==> src/rtl/spart_host_pkg.sv <==
`default_nettype none
// +----------------------------------------------------------------------------+
// | spart_host_pkg : shared types and constants for the SPART host driver      |
// | Revision 1.0                                                               |
// +----------------------------------------------------------------------------+
package spart_host_pkg;

   typedef enum logic [1:0] {
      TX_IDLE   = 2'd0,
      TX_STROBE = 2'd1,
      TX_GAP    = 2'd2,
      TX_BUSY   = 2'd3
   } tx_state_t;

   localparam int DEFAULT_DIVISOR = 326;
   localparam int TX_GAP_CYCLES   = 2;

endpackage
`default_nettype wire

==> src/rtl/spart_sync_fifo.sv <==
`default_nettype none
// +----------------------------------------------------------------------------+
// | spart_sync_fifo : single-clock FIFO, DEPTH a power of two, head on dout    |
// | Revision 1.0                                                               |
// +----------------------------------------------------------------------------+
module spart_sync_fifo #(
   parameter int WIDTH = 8,
   parameter int DEPTH = 8
) (
   input  logic             clk,
   input  logic             rst,
   input  logic             push,
   input  logic [WIDTH-1:0] din,
   output logic             full,
   input  logic             pop,
   output logic [WIDTH-1:0] dout,
   output logic             empty
);
   localparam int AW = $clog2(DEPTH);

   logic [WIDTH-1:0] mem [DEPTH];
   logic [AW:0]      wr_ptr;
   logic [AW:0]      rd_ptr;
   logic             do_push;
   logic             do_pop;

   // Extra pointer MSB distinguishes full from empty when the indices match.
   assign empty   = (wr_ptr == rd_ptr);
   assign full    = (wr_ptr[AW] != rd_ptr[AW]) && (wr_ptr[AW-1:0] == rd_ptr[AW-1:0]);
   assign do_pop  = pop & ~empty;
   assign do_push = push & (~full | do_pop);
   assign dout    = empty ? '0 : mem[rd_ptr[AW-1:0]];

   always_ff @(posedge clk) begin
      if (rst) begin
         wr_ptr <= '0;
         rd_ptr <= '0;
      end else begin
         if (do_push) wr_ptr <= wr_ptr + (AW+1)'(1);
         if (do_pop)  rd_ptr <= rd_ptr + (AW+1)'(1);
      end
   end

   always_ff @(posedge clk) begin
      if (do_push) mem[wr_ptr[AW-1:0]] <= din;
   end

endmodule
`default_nettype wire

==> src/rtl/spart_host_driver.sv <==
`default_nettype none
// +----------------------------------------------------------------------------+
// | spart_host_driver : host-side SPART master (TX/RX FIFOs, strobe FSM, baud) |
// | Optional macro SPART_HOST_ECHO_EN adds a one-entry rx->tx echo slot.       |
// | Revision 1.0                                                               |
// +----------------------------------------------------------------------------+
module spart_host_driver
   import spart_host_pkg::*;
#(
   parameter int DIVISOR    = DEFAULT_DIVISOR,
   parameter int FIFO_DEPTH = 8,
   parameter int TX_TIMEOUT = 65535
) (
   input  logic       clk,
   input  logic       rst,
   input  logic       tx_push,
   input  logic [7:0] tx_byte,
   output logic       tx_full,
   input  logic       rx_pop,
   output logic [7:0] rx_byte,
   output logic       rx_empty,
   output logic       rx_overrun,
   output logic       tx_timeout,
   output logic       baud_en,
   output logic       iorw,
   output logic [7:0] databus,
   input  logic       rda,
   input  logic       tbr,
   input  logic [7:0] rx_data
);
   localparam int BW = $clog2(DIVISOR);
   localparam int TW = $clog2(TX_TIMEOUT + 1);
   localparam logic [BW-1:0] BAUD_LAST    = BW'(DIVISOR - 1);
   localparam logic [TW-1:0] GAP_LAST     = TW'(TX_GAP_CYCLES - 1);
   localparam logic [TW-1:0] TIMEOUT_LAST = TW'(TX_TIMEOUT - 1);

   logic [BW-1:0] baud_cnt;
   tx_state_t     state, next_state;
   logic [TW-1:0] cnt, cnt_d;
   logic          iorw_d, load, tx_pop, timeout_set, issue;
   logic [7:0]    tx_head, tx_next;
   logic          tx_empty, rx_full, rda_q, capture;
   logic          echo_valid;
   logic [7:0]    echo_byte;

   always_ff @(posedge clk) begin
      if (rst)                       baud_cnt <= '0;
      else if (baud_cnt == BAUD_LAST) baud_cnt <= '0;
      else                           baud_cnt <= baud_cnt + BW'(1);
   end
   assign baud_en = (baud_cnt == BAUD_LAST);

   spart_sync_fifo #(.WIDTH(8), .DEPTH(FIFO_DEPTH)) u_tx_fifo (
      .clk(clk), .rst(rst), .push(tx_push), .din(tx_byte), .full(tx_full),
      .pop(tx_pop), .dout(tx_head), .empty(tx_empty)
   );

   spart_sync_fifo #(.WIDTH(8), .DEPTH(FIFO_DEPTH)) u_rx_fifo (
      .clk(clk), .rst(rst), .push(capture), .din(rx_data), .full(rx_full),
      .pop(rx_pop), .dout(rx_byte), .empty(rx_empty)
   );

   assign capture = rda & ~rda_q;

   always_ff @(posedge clk) begin
      if (rst) begin
         rda_q      <= 1'b0;
         rx_overrun <= 1'b0;
      end else begin
         rda_q <= rda;
         if (capture & rx_full & ~rx_pop) rx_overrun <= 1'b1;
      end
   end

`ifdef SPART_HOST_ECHO_EN
   // A fresh capture wins over the slot being drained in the same cycle.
   always_ff @(posedge clk) begin
      if (rst) begin
         echo_valid <= 1'b0;
         echo_byte  <= 8'h00;
      end else if (capture) begin
         echo_valid <= 1'b1;
         echo_byte  <= rx_data;
      end else if (load & echo_valid) begin
         echo_valid <= 1'b0;
      end
   end
`else
   assign echo_valid = 1'b0;
   assign echo_byte  = 8'h00;
`endif

   assign issue   = tbr & (echo_valid | ~tx_empty);
   assign tx_next = echo_valid ? echo_byte : tx_head;

   always_ff @(posedge clk) begin
      if (rst) state <= TX_IDLE;
      else     state <= next_state;
   end

   always_comb begin
      next_state = state;
      case (state)
         TX_IDLE:   if (issue) next_state = TX_STROBE;
         TX_STROBE: next_state = TX_GAP;
         TX_GAP:    if (cnt == GAP_LAST) next_state = TX_BUSY;
         TX_BUSY:   if (tbr || (cnt == TIMEOUT_LAST)) next_state = TX_IDLE;
         default:   next_state = TX_IDLE;
      endcase
   end

   always_comb begin
      iorw_d      = 1'b1;
      load        = 1'b0;
      tx_pop      = 1'b0;
      cnt_d       = cnt;
      timeout_set = 1'b0;
      case (state)
         TX_IDLE: begin
            if (issue) begin
               iorw_d = 1'b0;
               load   = 1'b1;
               tx_pop = ~echo_valid;
               cnt_d  = '0;
            end
         end
         TX_STROBE: cnt_d = '0;
         TX_GAP:    cnt_d = (cnt == GAP_LAST) ? '0 : cnt + TW'(1);
         TX_BUSY: begin
            cnt_d       = cnt + TW'(1);
            timeout_set = ~tbr & (cnt == TIMEOUT_LAST);
         end
         default: ;
      endcase
   end

   always_ff @(posedge clk) begin
      if (rst) begin
         iorw       <= 1'b1;
         databus    <= 8'h00;
         cnt        <= '0;
         tx_timeout <= 1'b0;
      end else begin
         iorw <= iorw_d;
         cnt  <= cnt_d;
         if (load)        databus    <= tx_next;
         if (timeout_set) tx_timeout <= 1'b1;
      end
   end

endmodule
`default_nettype wire
==> config.mk <==
export PLATFORM = ihp-sg13g2
export DESIGN_NAME = spart_host_driver
export DESIGN_NICKNAME = d
export VERILOG_FILES = /design/src/rtl/spart_host_pkg.sv /design/src/rtl/spart_sync_fifo.sv /design/src/rtl/spart_host_driver.sv
export SDC_FILE = /design/constraint.sdc
export NUM_CORES = 1
export LEC_CHECK = 0
export ABC_CLOCK_PERIOD_IN_PS = 1100
export BUFFER_PORTS_ARGS = -buffer_cell sg13g2_buf_1
export CAP_MARGIN = 20
export CORE_MARGIN = 24
export CORE_UTILIZATION = 55
export DETAILED_ROUTE_END_ITERATION = 7
export PLACE_DENSITY_LB_ADDON = 0.15
export SYNTH_ARGS = -nofsm -noshare
export SYNTH_HDL_FRONTEND = slang
export SYNTH_SLANG_ARGS = --single-unit
==> constraint.sdc <==
create_clock -name clk -period 1.1 [get_ports clk]
set_input_delay 0.165 -clock clk [delete_from_list [all_inputs] [get_ports clk]]
set_output_delay 0.165 -clock clk [all_outputs]
set_load 0.01 [all_outputs]
-- After elaboration in Yosys (flattened, before gate mapping)
Memories as Yosys holds them, arrays and structs flattened. A register that Yosys moved wholly into a read port is not among the register bits.
Cells that the tools add are included.
- register bits: 47
- logic and storage cells: 78
- input port bits: 22
- RAM bits: 128
- output and inout port bits: 22
- memories: 2
- multiplexer cells: 18
- reductions and logical operators: 7
- $add $sub $neg: 6
- bitwise operators: 19
- eq/ne operators: 15
- memory list (name ; depth ; width ; read ports ; clocked after Yosys merged registers in ; write ports ; line ; source):
    u_rx_fifo.mem ; 8 ; 8 ; 1 ; 1 ; 1 ; spart_sync_fifo.sv:21 ; logic [WIDTH-1:0] mem [DEPTH];
    u_tx_fifo.mem ; 8 ; 8 ; 1 ; 1 ; 1 ; spart_sync_fifo.sv:21 ;
- operators by type and width (operator ; number):
    case mux 16 bit (4 select lines) ; 1
    2-to-1 mux 16 bit ; 2
    adder 16 x 1 -> 16 bit, second input constant ; 1
    adder 4 x 1 -> 4 bit, second input constant ; 4
    == test 16 x 1 -> 1 bit, second input constant ; 1
    == test 16 bit, second input constant ; 1
    adder 9 x 1 -> 9 bit, second input constant ; 1
    bitwise AND 1 bit ; 9
    == test 9 bit, second input constant ; 1
    == test 4 bit ; 2
    2-to-1 mux 1 bit ; 8
    2-to-1 mux 8 bit ; 1
    NOT 1 bit ; 8
    case mux 2 bit (4 select lines) ; 1
    == test 3 bit ; 2
    2-to-1 mux 2 bit ; 3
    2-to-1 mux 3 bit ; 2
    inequality test 2 bit, second input constant ; 3
    == test 2 bit, second input constant ; 2
    OR reduction 2 bit ; 2
    AND reduction 3 bit ; 1
    == test 2 x 1 -> 1 bit, second input constant ; 1
    logical AND 1 bit ; 2
    zero test 2 bit ; 1
    3 further kinds ; 5

-- Depth between registers and ports, before layout
Gate-level depths: netlist (run 1).
- depth in word-level cells: 10
- mapped depth: 9
- gate-level depth less buffers: 5

-- Modules after synthesis
From an unflattened synthesis (run 1), not the netlist that was laid out.
- cell total of the unflattened synthesis: 706
- area total of the unflattened synthesis: 16472.9 um^2
- by module, submodules not included (module ; cells each ; sequential area each (um^2) ; instances ; area each (um^2)):
    spart_sync_fifo ; 256 ; 3674.2 ; 2 ; 6548.2
    spart_host_driver ; 194 ; 1910.6 ; 1 ; 3376.6

-- Least setup slack after synthesis (run 1)
OpenSTA, ideal clock, no wires.
- path kind: reg-to-reg
- start: reg u_tx_fifo.wr_ptr[1]
- end: mem u_tx_fifo.mem[0][0]
- setup slack: -0.134 ns
- path buffers: 4
- required time: 0.978 ns
- cell stages (with the launch flop): 10
- data arrival time: 1.111 ns
- setup time: 0.122 ns
- period minus slack after synthesis: 1.234 ns
- path through: dfrbpq_1 -> buf_8 -> xnor2_1 -> and4_1 -> buf_2 -> and2_1 -> buf_8 -> nor4_2 -> buf_8 -> mux2_1
- elaborated cells on any way between the ends: 13
- those cells by class: eq/ne (2); mux (4); bitwise (6); reduce/logical (1)
- RTL lines (element ; line ; source):
    start, declared ; spart_sync_fifo.sv:22 ; logic [AW:0] wr_ptr;
    start signal, assigned ; spart_sync_fifo.sv:39 ; if (do_push) wr_ptr <= wr_ptr + (AW+1)'(1);
    == test 3 bit ; spart_sync_fifo.sv:29 ; assign full = (wr_ptr[AW] != rd_ptr[AW]) && (wr_ptr[AW-1:0] == rd_ptr[AW-1:0]);
    logical AND 1 bit ; spart_sync_fifo.sv:29 ;
    net tx_full ; spart_host_driver.sv:18 ; output logic tx_full,
    NOT 1 bit ; spart_sync_fifo.sv:31 ; assign do_push = push & (~full | do_pop);
    bitwise OR 1 bit ; spart_sync_fifo.sv:31 ;
    bitwise AND 1 bit ; spart_sync_fifo.sv:31 ;
    2-to-1 mux 1 bit ; spart_sync_fifo.sv:45 ; if (do_push) mem[wr_ptr[AW-1:0]] <= din;
    2-to-1 mux 1 bit (implied by the code) ; spart_sync_fifo.sv:45 ;
    end, declared ; spart_sync_fifo.sv:21 ;
The timed path passes the listed nets, and every way through them passes these cells.

-- Worst setup path after layout (run 1)
- start: reg u_rx_fifo.rd_ptr[3]
- end: out rx_byte[1]
- longest elaborated chain between the ends: 2
- RTL lines (element ; line ; source):
    start, declared ; spart_sync_fifo.sv:23 ; logic [AW:0] rd_ptr;
    start signal, assigned ; spart_sync_fifo.sv:40 ; if (do_pop) rd_ptr <= rd_ptr + (AW+1)'(1);
    == test 4 bit ; spart_sync_fifo.sv:28 ; assign empty = (wr_ptr == rd_ptr);
    2-to-1 mux 8 bit ; spart_sync_fifo.sv:32 ; assign dout = empty ? '0 : mem[rd_ptr[AW-1:0]];
    end, declared ; spart_host_driver.sv:20 ; output logic [7:0] rx_byte,
Every way passes these cells.

==> summary.md, run 1 <==
| Metric | Value |
|---|---|
| Run status | `finished with violations` |
| Violations in the final reports | `fanout limit, setup timing` |
| Netlist cell types | `36` |
| Slew @ Worst Pin | `roughly 220 ps` |
| Vias | `around 6k` |
| First-pass GRT wire length | `between 40000 and 50000 µm` |
| DRT Metal2 WL | `15900 µm` |
| YS warnings | `1` |
| CTS Buffer Depth | `3` |
| RSZ-0062 raised after global routing | `yes` |
| Cell taking the most area after synthesis | `dfrbpq_1` |
| DR pass1 iterations | `4` |
| Most common cell in the synthesized netlist | `dfrbpq_1` |
| Top FF cell, synth | `dfrbpq_1` |
| Crit path max fanout | `7` |
| Die H | `roughly 220 µm` |
| Crit path time final | `1450 ps` |
| Cells after synthesis | `between 700 and 800` |
| I/O pins | `44` |
| TNS Setup | `-11950 ps` |
| DRC | `0` |
| CTS tree | `built` |
| Port bufs | `43` |
| Mapped Area | `16600 µm²` |
| Pins over their fanout limit | `1` |
| Max-Cap Viols | `0` |
| Peak supply drop | `about 11 mV` |
| GP Congestion | `0.474` |
| Share of cells above drive strength 1 | `a little under a fifth` |
| Area fraction in compound gates after synthesis | `3.36%` |
| CTS buffer count | `between 40 and 50` |
| Main combinational cell family by area after synthesis | `multiplexers` |
| Simple-gate share of the synthesized area | `about a tenth` |
| Worst skew pair latency | `370 ps` |
| Multiplexer share of the synthesized area | `22.3%` |
| Metal3 routed WL | `around 12000 µm` |
| Leak | `roughly 700 nW` |
| Top cell type's share of synthesized area | `55.0%` |
| Clock transition at path regs | `30 ps` |
| Top Layer Used | `Metal4` |
| Inserted Diodes | `0` |
| Cell Count, Final, Fillers Out | `roughly 1.1k` |
| F_max | `688 MHz` |
| Sequential-to-total area share from yosys stat | `55.0%` |
| Die W | `between 200 and 250 µm` |
| Most frequent cells after synthesis | `186 x dfrbpq_1, 136 x mux2_1, 52 x nor2_1` |
| Avg Cell Area, Syn | `around 23 µm²` |
| Initial Util | `56.2%` |
| Largest net degree at the start of global routing | `17` |
| Startpoint types | `flip-flop` |
| Main area contributors after synthesis | `dfrbpq_1 55%, mux2_1 15%, mux4_1 7.4%, nor2_1 2.3%, a21oi_1 1.8%` |
| Worst Setup End Kind | `primary output` |
| WL Metal4 | `469 µm` |
| Drt total wl | `27900 µm` |
| Hold Crit Class | `in -> reg` |
| WP data required | `940 ps` |
| Number of vias per cell | `5.58` |
| Root Buffer | `buf_8` |
| GRT Overall Usage | `7.82%` |
| Relative slew margins | `91.2%` |
| Htree depth | `5` |
| WL/cell | `25.9 µm` |
| Critical path arrival | `1290 ps` |
| Gr ovfl total | `0` |
| PnR worst setup slack | `-354 ps` |
| Clk sink count | `about 190` |
| Fin crit share | `132%` |
| Row cnt | `45` |
| Final setup viols | `157` |
| PD cells | `~970 nW/µm²` |
| Final slew viol count | `0` |
| Placeable Area | `29500 µm²` |
| NumNets Final | `1094` |
| Initial antenna violation count | `0` |
| Number of tapcells | `0` |
| Register bit total from synthesis | `approximately 190` |
| Routed Antenna Nets | `0` |
| Hold Fails Final Rpt | `0` |
| Placed instance count | `992` |
| Clock skew | `4.05 ps` |
| Area Growth Syn to Fin | `26.8%` |
| Vias in the first global route | `~6.5k` |
| DP HPWL | `roughly 20000 µm` |
| FF-to-FF path depth | `9` |
| Die area | `49100 µm²` |
| Worst setup path category | `reg -> out` |
| DRT iter0 DRCs | `342` |
| Post-synthesis xor/xnor area fraction | `under 10%` |
| FILL cells | `roughly 1.2k` |
| Hold Path Depth | `2` |
-- through the flow --
stage          utilization (%)  power [mW]  hold slack (ps)  setup WS (ps)  instance area (µm²)
4_1_cts                   70.5        20.3             55.7           -388                20800
6_report                  71.2        20.3             79.3           -354                21000
3_5_place_dp              62.9        13.4              287           -301                18500
5_1_grt                   71.2        20.9             62.2           -454                21000
2_1_floorplan                -        12.7              255           -133                18000
3_3_place_gp              62.9        13.3              278           -246                18500
-- cells in the final DEF (no fill, tap or decap), drive strengths merged --
cell type    synthesis  layout
a21o                 2       2
a21oi               35      35
a221oi               1       1
a22oi                4       4
and2                 6       6
and3                 1       1
and4                 5       5
buf                 76     237
dfrbpq             186     186
dlygate4sd3          0       1
inv                 17      23
mux2               136     136
mux4                32      32
nand2               26      26
nand2b              12      12
nand3               12      12
nand3b               3       3
nand4               10      10
nor2                54      54
nor2b                9       9
nor3                21      21
nor4                12      12
o21ai               16      16
or2                  2       2
or3                  9       9
or4                  1       1
tiehi                1     186
xnor2               19      19
xor2                15      15
-- power breakdown --
part	switching (mW)	total, mW	internal [mW]
clock	2.10	6.43	4.33
sequential	0.370	10.8	10.5
combinational	1.18	2.99	1.81
total	3.65	20.3	16.6
-- kinds of logic (layout without fill, tap and decap cells) --
family                    after synthesis  count (layout)
and+or+nand+nor                       183             183
xor gates and xnor gates               34              34
AOI/OAI and AO/OA                      58              58
muxes                                 168             168
buffers and inverters                  93             261
DFF                                   186             186
other                                   1             186
-- cell type report --
cell class | instances | area [µm²] | area share, %
clock buffer | 49 | 1500 | 7.17
inverter | 17 | 92.5 | 0.441
tie | 186 | 1350 | 6.43
sequential | 186 | 9130 | 43.5
timing repair buffer | 189 | 2130 | 10.2
multi-input combinational | 443 | 6740 | 32.1
clock inverter | 6 | 32.7 | 0.156
-- worst paths after layout --
check	from	to	slack, ps
setup / recovery	u_rx_fifo.rd_ptr[3]$_SDFFE_PP0P_	rx_byte[1]	-350
setup reg to reg	u_rx_fifo.rd_ptr[3]$_SDFFE_PP0P_	flip-flop	-170
hold reg to reg	rx_overrun$_SDFFE_PP0P_	rx_overrun$_SDFFE_PP0P_	290
hold / removal	rx_data[5]	u_rx_fifo.mem[3][5]$_DFFE_PP_	80
-- layer usage --
| metal | vias to the layer above | global-route usage (%) |
|---|---|---|
| Metal5 | - | 0 |
| Metal4 | 0 | 0.126 |
| Metal3 | 82 | 12.0 |
| Metal2 | 2692 | 20.0 |
| Metal1 | 3233 | - |
-- registers in the layout (all words and copies together) (netlist names), named ones only --
register and flops:
databus 8, u_tx_fifo.mem 64, u_tx_fifo.rd_ptr 4, iorw 1
u_tx_fifo.wr_ptr 4, state 2, u_rx_fifo.wr_ptr 4, cnt 16
rx_overrun 1, tx_timeout 1, rda_q 1, baud_cnt 9
u_rx_fifo.mem 64, u_rx_fifo.rd_ptr 4
-- critical path, stage by stage, from the launching register on --
cell and delay [ps]:
dfrbpq_2 190, xor2_1 110, buf_1 90, nor4_2 190, buf_8 140, buf_8 80, a21oi_2 30, buf_2 90
-- what timing repair did --
| item | 4_1_cts | 5_1_grt |
|---|---|---|
| hold endpoints to repair | 1 | 0 |
| pin swaps | 24 | 21 |
| resized for setup | 92 | 30 |
| setup buffers | 26 | 8 |
| hold buffers | 1 | 0 |
| endpoints found under the setup margin | 162 | 185 |
| gates cloned | 0 | 0 |
Power figures use the tool's default switching activity.
==> run 2: changes to the inputs <==
--- a/config.mk
+++ b/config.mk
@@ -12,6 +12,7 @@
 export CORE_UTILIZATION = 55
 export DETAILED_ROUTE_END_ITERATION = 7
 export PLACE_DENSITY_LB_ADDON = 0.15
+export REMOVE_ABC_BUFFERS = 1
 export SYNTH_ARGS = -nofsm -noshare
 export SYNTH_HDL_FRONTEND = slang
 export SYNTH_SLANG_ARGS = --single-unit
==> run 2 against run 1 <==
Effect of this change: the flow still finishes with violations (fanout limit, setup timing); hold slack got worse by 57 ps; clock power is essentially flat; core utilization rose by 0.068 points; sequential share of layout area is essentially flat; non-clock buffer count down 9; combinational power rose by 3%; cell area about the same; sequential power about the same; power grew 0.32%; clock-buffer cell count unchanged; largest cell class unchanged.
==> summary.md, run 2 (synthesis results as in run 1) <==
| Metric | Value |
|---|---|
| Routed Antenna Nets | `0` |
| Final slew viol count | `0` |
| Slowest cell delay on critical path | `180 ps` |
| Clk sink count | `186` |
| Number of tapcells | `0` |
| Peak supply drop | `11.7 mV` |
| Port bufs | `43` |
| WL/cell | `around 26 µm` |
| Leak | `698 nW` |
| Relative slew margins | `92.3%` |
| Max-Cap Viols | `0` |
| PD cells | `967 nW/µm²` |
| DP HPWL | `19500 µm` |
| Placeable Area | `29500 µm²` |
| Die W | `221 µm` |
| Run status | `finished with violations` |
| RSZ-0062 raised after global routing | `yes` |
| CTS tree | `built` |
| Area Growth Syn to Fin | `26.9%` |
| Most frequent cells in the layout | `186 x tiehi, 173 x dfrbpq_1, 135 x mux2_1` |
| Initial Util | `56.2%` |
| Startpoint types | `flip-flop` |
| Hold Fails Final Rpt | `0` |
| Hold-fix buffer count after cts | `0` |
| Sw frac | `18.0%` |
| Root Buffer | `buf_8` |
| Pins over their fanout limit | `1` |
| WP data required | `940 ps` |
| First-pass GRT wire length | `44200 µm` |
| Vias in the first global route | `6638` |
| Number of vias per cell | `5.74` |
| Internal power | `roughly 17 mW` |
| Worst Setup End Kind | `primary output` |
| Htree depth | `5` |
| F_max | `712 MHz` |
| Crit path cell chain | `xor2_1 > buf_2 > nor4_2 > buf_8 > buf_16 > a21oi_2 > buf_2` |
| Row cnt | `45` |
| CTS Buffer Depth | `3` |
| Comb pwr share | `between 15 and 20%` |
| Reg2reg setup slack | `-140 ps` |
| PnR worst setup slack | `-305 ps` |
| Net switching power figure | `about 3.7 mW` |
| I/O pins | `44` |
| Share of cells above drive strength 1 | `19.4%` |
| Drt total wl | `about 28000 µm` |
| GRT Overall Usage | `between 7 and 8%` |
| CP max-delay cell | `dfrbpq_2` |
| Slew @ Worst Pin | `~190 ps` |
| DRT iter0 DRCs | `315` |
| FILL cells | `1215` |
| Largest net degree at the start of global routing | `17` |
| Most common cell after layout, fill and taps aside | `tiehi` |
| DRC | `0` |
| Violations in the final reports | `fanout limit, setup timing` |
| Final total power | `20.3 mW` |
| Hold Crit Class | `in -> reg` |
| Die area | `49100 µm²` |
| Final setup viols | `~160` |
| Fin crit share | `128%` |
| Vias | `6124` |
| Crit path time final | `1400 ps` |
| Crit path max fanout | `8` |
| Gr ovfl total | `0` |
| Clock skew | `6.98 ps` |
| Inserted Diodes | `0` |
| Reg area | `9140 µm²` |
| Sequential share of power | `53.3%` |
| Clk pwr share | `a little under a third` |
| DR pass1 iterations | `4` |
| CTS buffer count | `49` |
| Critical path arrival | `1240 ps` |
| Footprint of the multi-input gates | `6740 µm²` |
| Worst setup path category | `reg -> out` |
| NumNets Final | `between 1k and 1.5k` |
| Hold WS | `22.7 ps` |
| Clock transition at path regs | `30 ps` |
| Worst skew pair latency | `370 ps` |
| Initial antenna violation count | `0` |
| Die H | `221 µm` |
| Most used cell, CP | `buf_2` |
| GP Congestion | `0.471` |
## run 2: path summary, 6_finish.rpt
check	from	endpoint	depth (start not counted)
min	rda	rda_q$_SDFF_PP0_	3
min reg2reg	tx_timeout$_SDFFE_PP0P_	tx_timeout$_SDFFE_PP0P_	2
max reg2reg	u_rx_fifo.wr_ptr[0]$_SDFFE_PP0P_	u_rx_fifo.rd_ptr[1]$_SDFFE_PP0P_	9
max	u_rx_fifo.wr_ptr[0]$_SDFFE_PP0P_	rx_byte[6]	7
## run 2: power groups by stage
stage                     combinational (mW)  clock [mW]  sequential [mW]
after global placement                  2.47           0             10.8
after CTS                               2.82        6.49             10.8
after global routing                    3.32        6.78             10.9
final                                   3.08        6.41             10.8
after detailed placement                2.52           0             10.9
after floorplan                         1.60           0             10.9
## run 2: area by class of cell
class,count,area share [%]
tie cells,186,6.43
flip-flops and latches,186,43.5
multi-input cells,443,32.1
repair buffers,180,10.2
clock inverters,6,0.156
clock buffers,49,7.16
inverters,17,0.441
## run 2: routing by layer
| layer | part of all wire [%] | wire length (µm) | vias up | GRT usage (%) |
|---|---|---|---|---|
| Metal1 | - | - | 3216 | - |
| Metal2 | 57 | 15900 | 2772 | 20.3 |
| Metal3 | 40 | 11100 | 136 | 11.4 |
| Metal4 | 2.9 | 819 | 0 | 0.243 |
| Metal5 | 0 | 0 | - | 0 |
## run 2: stage by stage
step | worst slack, ps | area (µm²) | util, % | std cells | setup TNS (ps)
final | -305 | 21000 | 71.3 | 1067 | -13690
after global routing | -382 | 21000 | 71.3 | 1067 | -28080
after detailed placement | -203 | 18600 | 63.0 | 993 | -11450
after global placement | -205 | 18600 | 63.0 | 993 | -8790
after CTS | -326 | 20700 | 70.1 | 1064 | -15440
after floorplan | -916 | 17000 | - | 832 | -83160
## run 2: worst max-delay path, delay by kind of cell (launching register included)
family	cells	cell delay [ps]
compound gates	1	30
flops	1	180
xor+xnor	1	110
simple gates	1	170
buf+inv	4	370
## run 2: timing repair
| item | CTS | global route |
|---|---|---|
| endpoints found under the setup margin | 172 | 185 |
| setup buffers | 18 | 13 |
| pin swaps | 36 | 38 |
| resized for setup | 77 | 63 |
==> run 3: changes to the inputs <==
--- a/config.mk
+++ b/config.mk
@@ -8,8 +8,12 @@
 export ABC_CLOCK_PERIOD_IN_PS = 1100
 export BUFFER_PORTS_ARGS = -buffer_cell sg13g2_buf_1
 export CAP_MARGIN = 20
+export CELL_PAD_IN_SITES_DETAIL_PLACEMENT = 1
+export CELL_PAD_IN_SITES_GLOBAL_PLACEMENT = 1
+export CORE_ASPECT_RATIO = 1.5
 export CORE_MARGIN = 24
-export CORE_UTILIZATION = 55
+export CORE_UTILIZATION = 47
+export CTS_CLUSTER_SIZE = 5
 export DETAILED_ROUTE_END_ITERATION = 7
 export PLACE_DENSITY_LB_ADDON = 0.15
 export REMOVE_ABC_BUFFERS = 1
==> run 3 against run 2 <==
Effect of this change: the run still ends with fanout limit, setup timing unresolved; setup slack lost 35 ps; highest routed layer unchanged; critical path type unchanged; hold slack gained 63 ps; core utilization shrank 11 points; largest cell class unchanged; clock-buffer cell count is the same.
==> summary.md, run 3 (synthesis results as in run 1) <==
| Metric | Value |
|---|---|
| Share of cells above drive strength 1 | `between 10% and 20%` |
| WP data required | `940 ps` |
| Fin crit share | `131%` |
| Htree depth | `5` |
| Die H | `278 µm` |
| Die W | `201 µm` |
| Leak | `896 nW` |
| Gr ovfl total | `0` |
| Area Growth Syn to Fin | `26.9%` |
| Inserted Diodes | `0` |
| Metal3 routed WL | `10800 µm` |
| Placeable Area | `34700 µm²` |
| Row cnt | `60` |
| WL Metal4 | `580 µm` |
| Clock skew | `9.93 ps` |
| Vias in the first global route | `around 6.8k` |
| CTS Buffer Depth | `3` |
| Hold Crit Class | `in -> reg` |
| Final slew viol count | `0` |
| Relative slew margins | `89.0%` |
| Final total power | `roughly 20 mW` |
| Critical path arrival | `1280 ps` |
| Hold Path Depth | `2` |
| Clk sink count | `186` |
| GP Congestion | `0.462` |
| PnR worst setup slack | `-340 ps` |
| Clock transition at path regs | `30 ps` |
| Metal4 Use GR | `0.125%` |
| HP Start | `rx_data[7]` |
| Worst reg2reg endpoint | `cnt[15]$_SDFFE_PP0P_` |
| Routed Antenna Nets | `0` |
| GRT Metal3 Usage | `under 10%` |
| Hold Fails Final Rpt | `0` |
| Worst skew pair latency | `between 300 and 400 ps` |
| Initial antenna violation count | `0` |
| CTS tree | `built` |
| GRT Overall Usage | `under 10%` |
| Vias | `6278` |
| DRT iter0 DRCs | `303` |
| Pins over their fanout limit | `1` |
| F_max | `694 MHz` |
| PD cells | `about 960 nW/µm²` |
| Worst setup path category | `reg -> out` |
| Fraction of Metal2 tracks used by global routing | `roughly 22%` |
| DRC | `0` |
| First-pass GRT wire length | `48400 µm` |
| FF-to-FF path depth | `9` |
| WL/cell | `roughly 28 µm` |
| CTS buffer count | `49` |
| Gr busiest metal | `Metal2` |
| Number of tapcells | `0` |
| Violations in the final reports | `fanout limit, setup timing` |
| Most common cell after layout, fill and taps aside | `tiehi` |
| Hold worst-path end | `u_rx_fifo.mem[2][7]$_DFFE_PP_` |
| Crit path max fanout | `7` |
| Hold WS | `85.8 ps` |
| RSZ-0062 raised after global routing | `yes` |
| Drt total wl | `31000 µm` |
| Port bufs | `43` |
| Max-Cap Viols | `0` |
| FILL cells | `2066` |
| Largest net degree at the start of global routing | `17` |
| Run status | `finished with violations` |
| I/O pins | `44` |
| Final setup viols | `161` |
| Worst Setup End Kind | `primary output` |
| Die area | `55900 µm²` |
| Initial Util | `a little under half` |
| DRT Metal2 WL | `about 20000 µm` |
| Crit path time final | `1440 ps` |
| Cell Count, Final, Fillers Out | `1090` |
| Peak supply drop | `roughly 14 mV` |
| Reg2reg setup slack | `-150 ps` |
| Slew @ Worst Pin | `about 280 ps` |
| Most frequent cells in the layout | `186 x tiehi, 171 x dfrbpq_1, 136 x mux2_1` |
| NumNets Final | `between 1k and 1.5k` |
| Placed instance count | `1011` |
| Number of vias per cell | `roughly 5.8` |
| Startpoint types | `flip-flop` |
| Worst r2r src | `u_tx_fifo.rd_ptr[1]$_SDFFE_PP0P_` |
| DR pass1 iterations | `4` |
| Root Buffer | `buf_8` |
| DP HPWL | `~23000 µm` |
## run 3: worst max path at each step
| stage | cells after the start | slack [ps] | endpoint | from |
|---|---|---|---|---|
| floorplan | 5 | -920 | cnt[10]$_SDFFE_PP0P_ | u_tx_fifo.rd_ptr[0]$_SDFFE_PP0P_ |
| global placement | 7 | -100 | u_rx_fifo.mem[7][6]$_DFFE_PP_ | rda |
| detailed placement | 8 | -190 | u_rx_fifo.mem[6][7]$_DFFE_PP_ | rda |
| CTS | 7 | -370 | rx_byte[5] | u_rx_fifo.wr_ptr[3]$_SDFFE_PP0P_ |
| global route | 7 | -450 | rx_byte[6] | u_rx_fifo.rd_ptr[0]$_SDFFE_PP0P_ |
| finish | 7 | -340 | rx_byte[6] | u_rx_fifo.wr_ptr[1]$_SDFFE_PP0P_ |
## run 3: power by group
| part | switching [mW] | internal (mW) |
|---|---|---|
| clock | 2.10 | 4.33 |
| combinational | 1.20 | 1.69 |
| sequential | 0.384 | 10.5 |
## run 3: cell type report
type | instances | area (µm²) | share of cell area [%]
sequential | 186 | 9140 | 43.5
clock buffer | 49 | 1500 | 7.16
timing repair buffer | 203 | 2180 | 10.4
multi-input combinational | 443 | 6720 | 32.0
tie | 186 | 1350 | 6.42
inverter | 17 | 92.5 | 0.440
clock inverter | 6 | 32.7 | 0.155
## run 3: what timing repair did
action / 4_1_cts / 5_1_grt
pin swaps: 28 / 24
cloned: 0 / 0
endpoints found under the setup margin: 175 / 186
gates resized for setup: 83 / 31
setup buffers: 19 / 16
hold buffers: 1 / 0
endpoints found under the hold margin: 1 / 0
## run 3: routing by layer
metal / vias to the layer above / share of wire, %
Metal4: 0 / 1.9
Metal2: 2928 / 63
Metal3: 82 / 35
Metal1: 3268 / -
Metal5: - / 0
## run 3: worst max-delay path, cell delays in order (launching register included)
cell	delay, ps
dfrbpq_2	190
xor2_1	110
buf_1	90
nor4_2	170
buf_2	140
buf_8	90
a21oi_2	30
buf_2	90
## run 3: through the flow
| stage | area (µm²) | TNS, ps | setup slack, ps | util [%] |
|---|---|---|---|---|
| final | 21000 | -13830 | -340 | 60.5 |
| after global routing | 21000 | -27860 | -453 | 60.5 |
| after CTS | 20800 | -11790 | -365 | 60.0 |
| after detailed placement | 18800 | -14500 | -191 | 54.1 |
| after global placement | 18800 | -8420 | -100 | 54.1 |
| after floorplan | 17000 | -83160 | -916 | - |
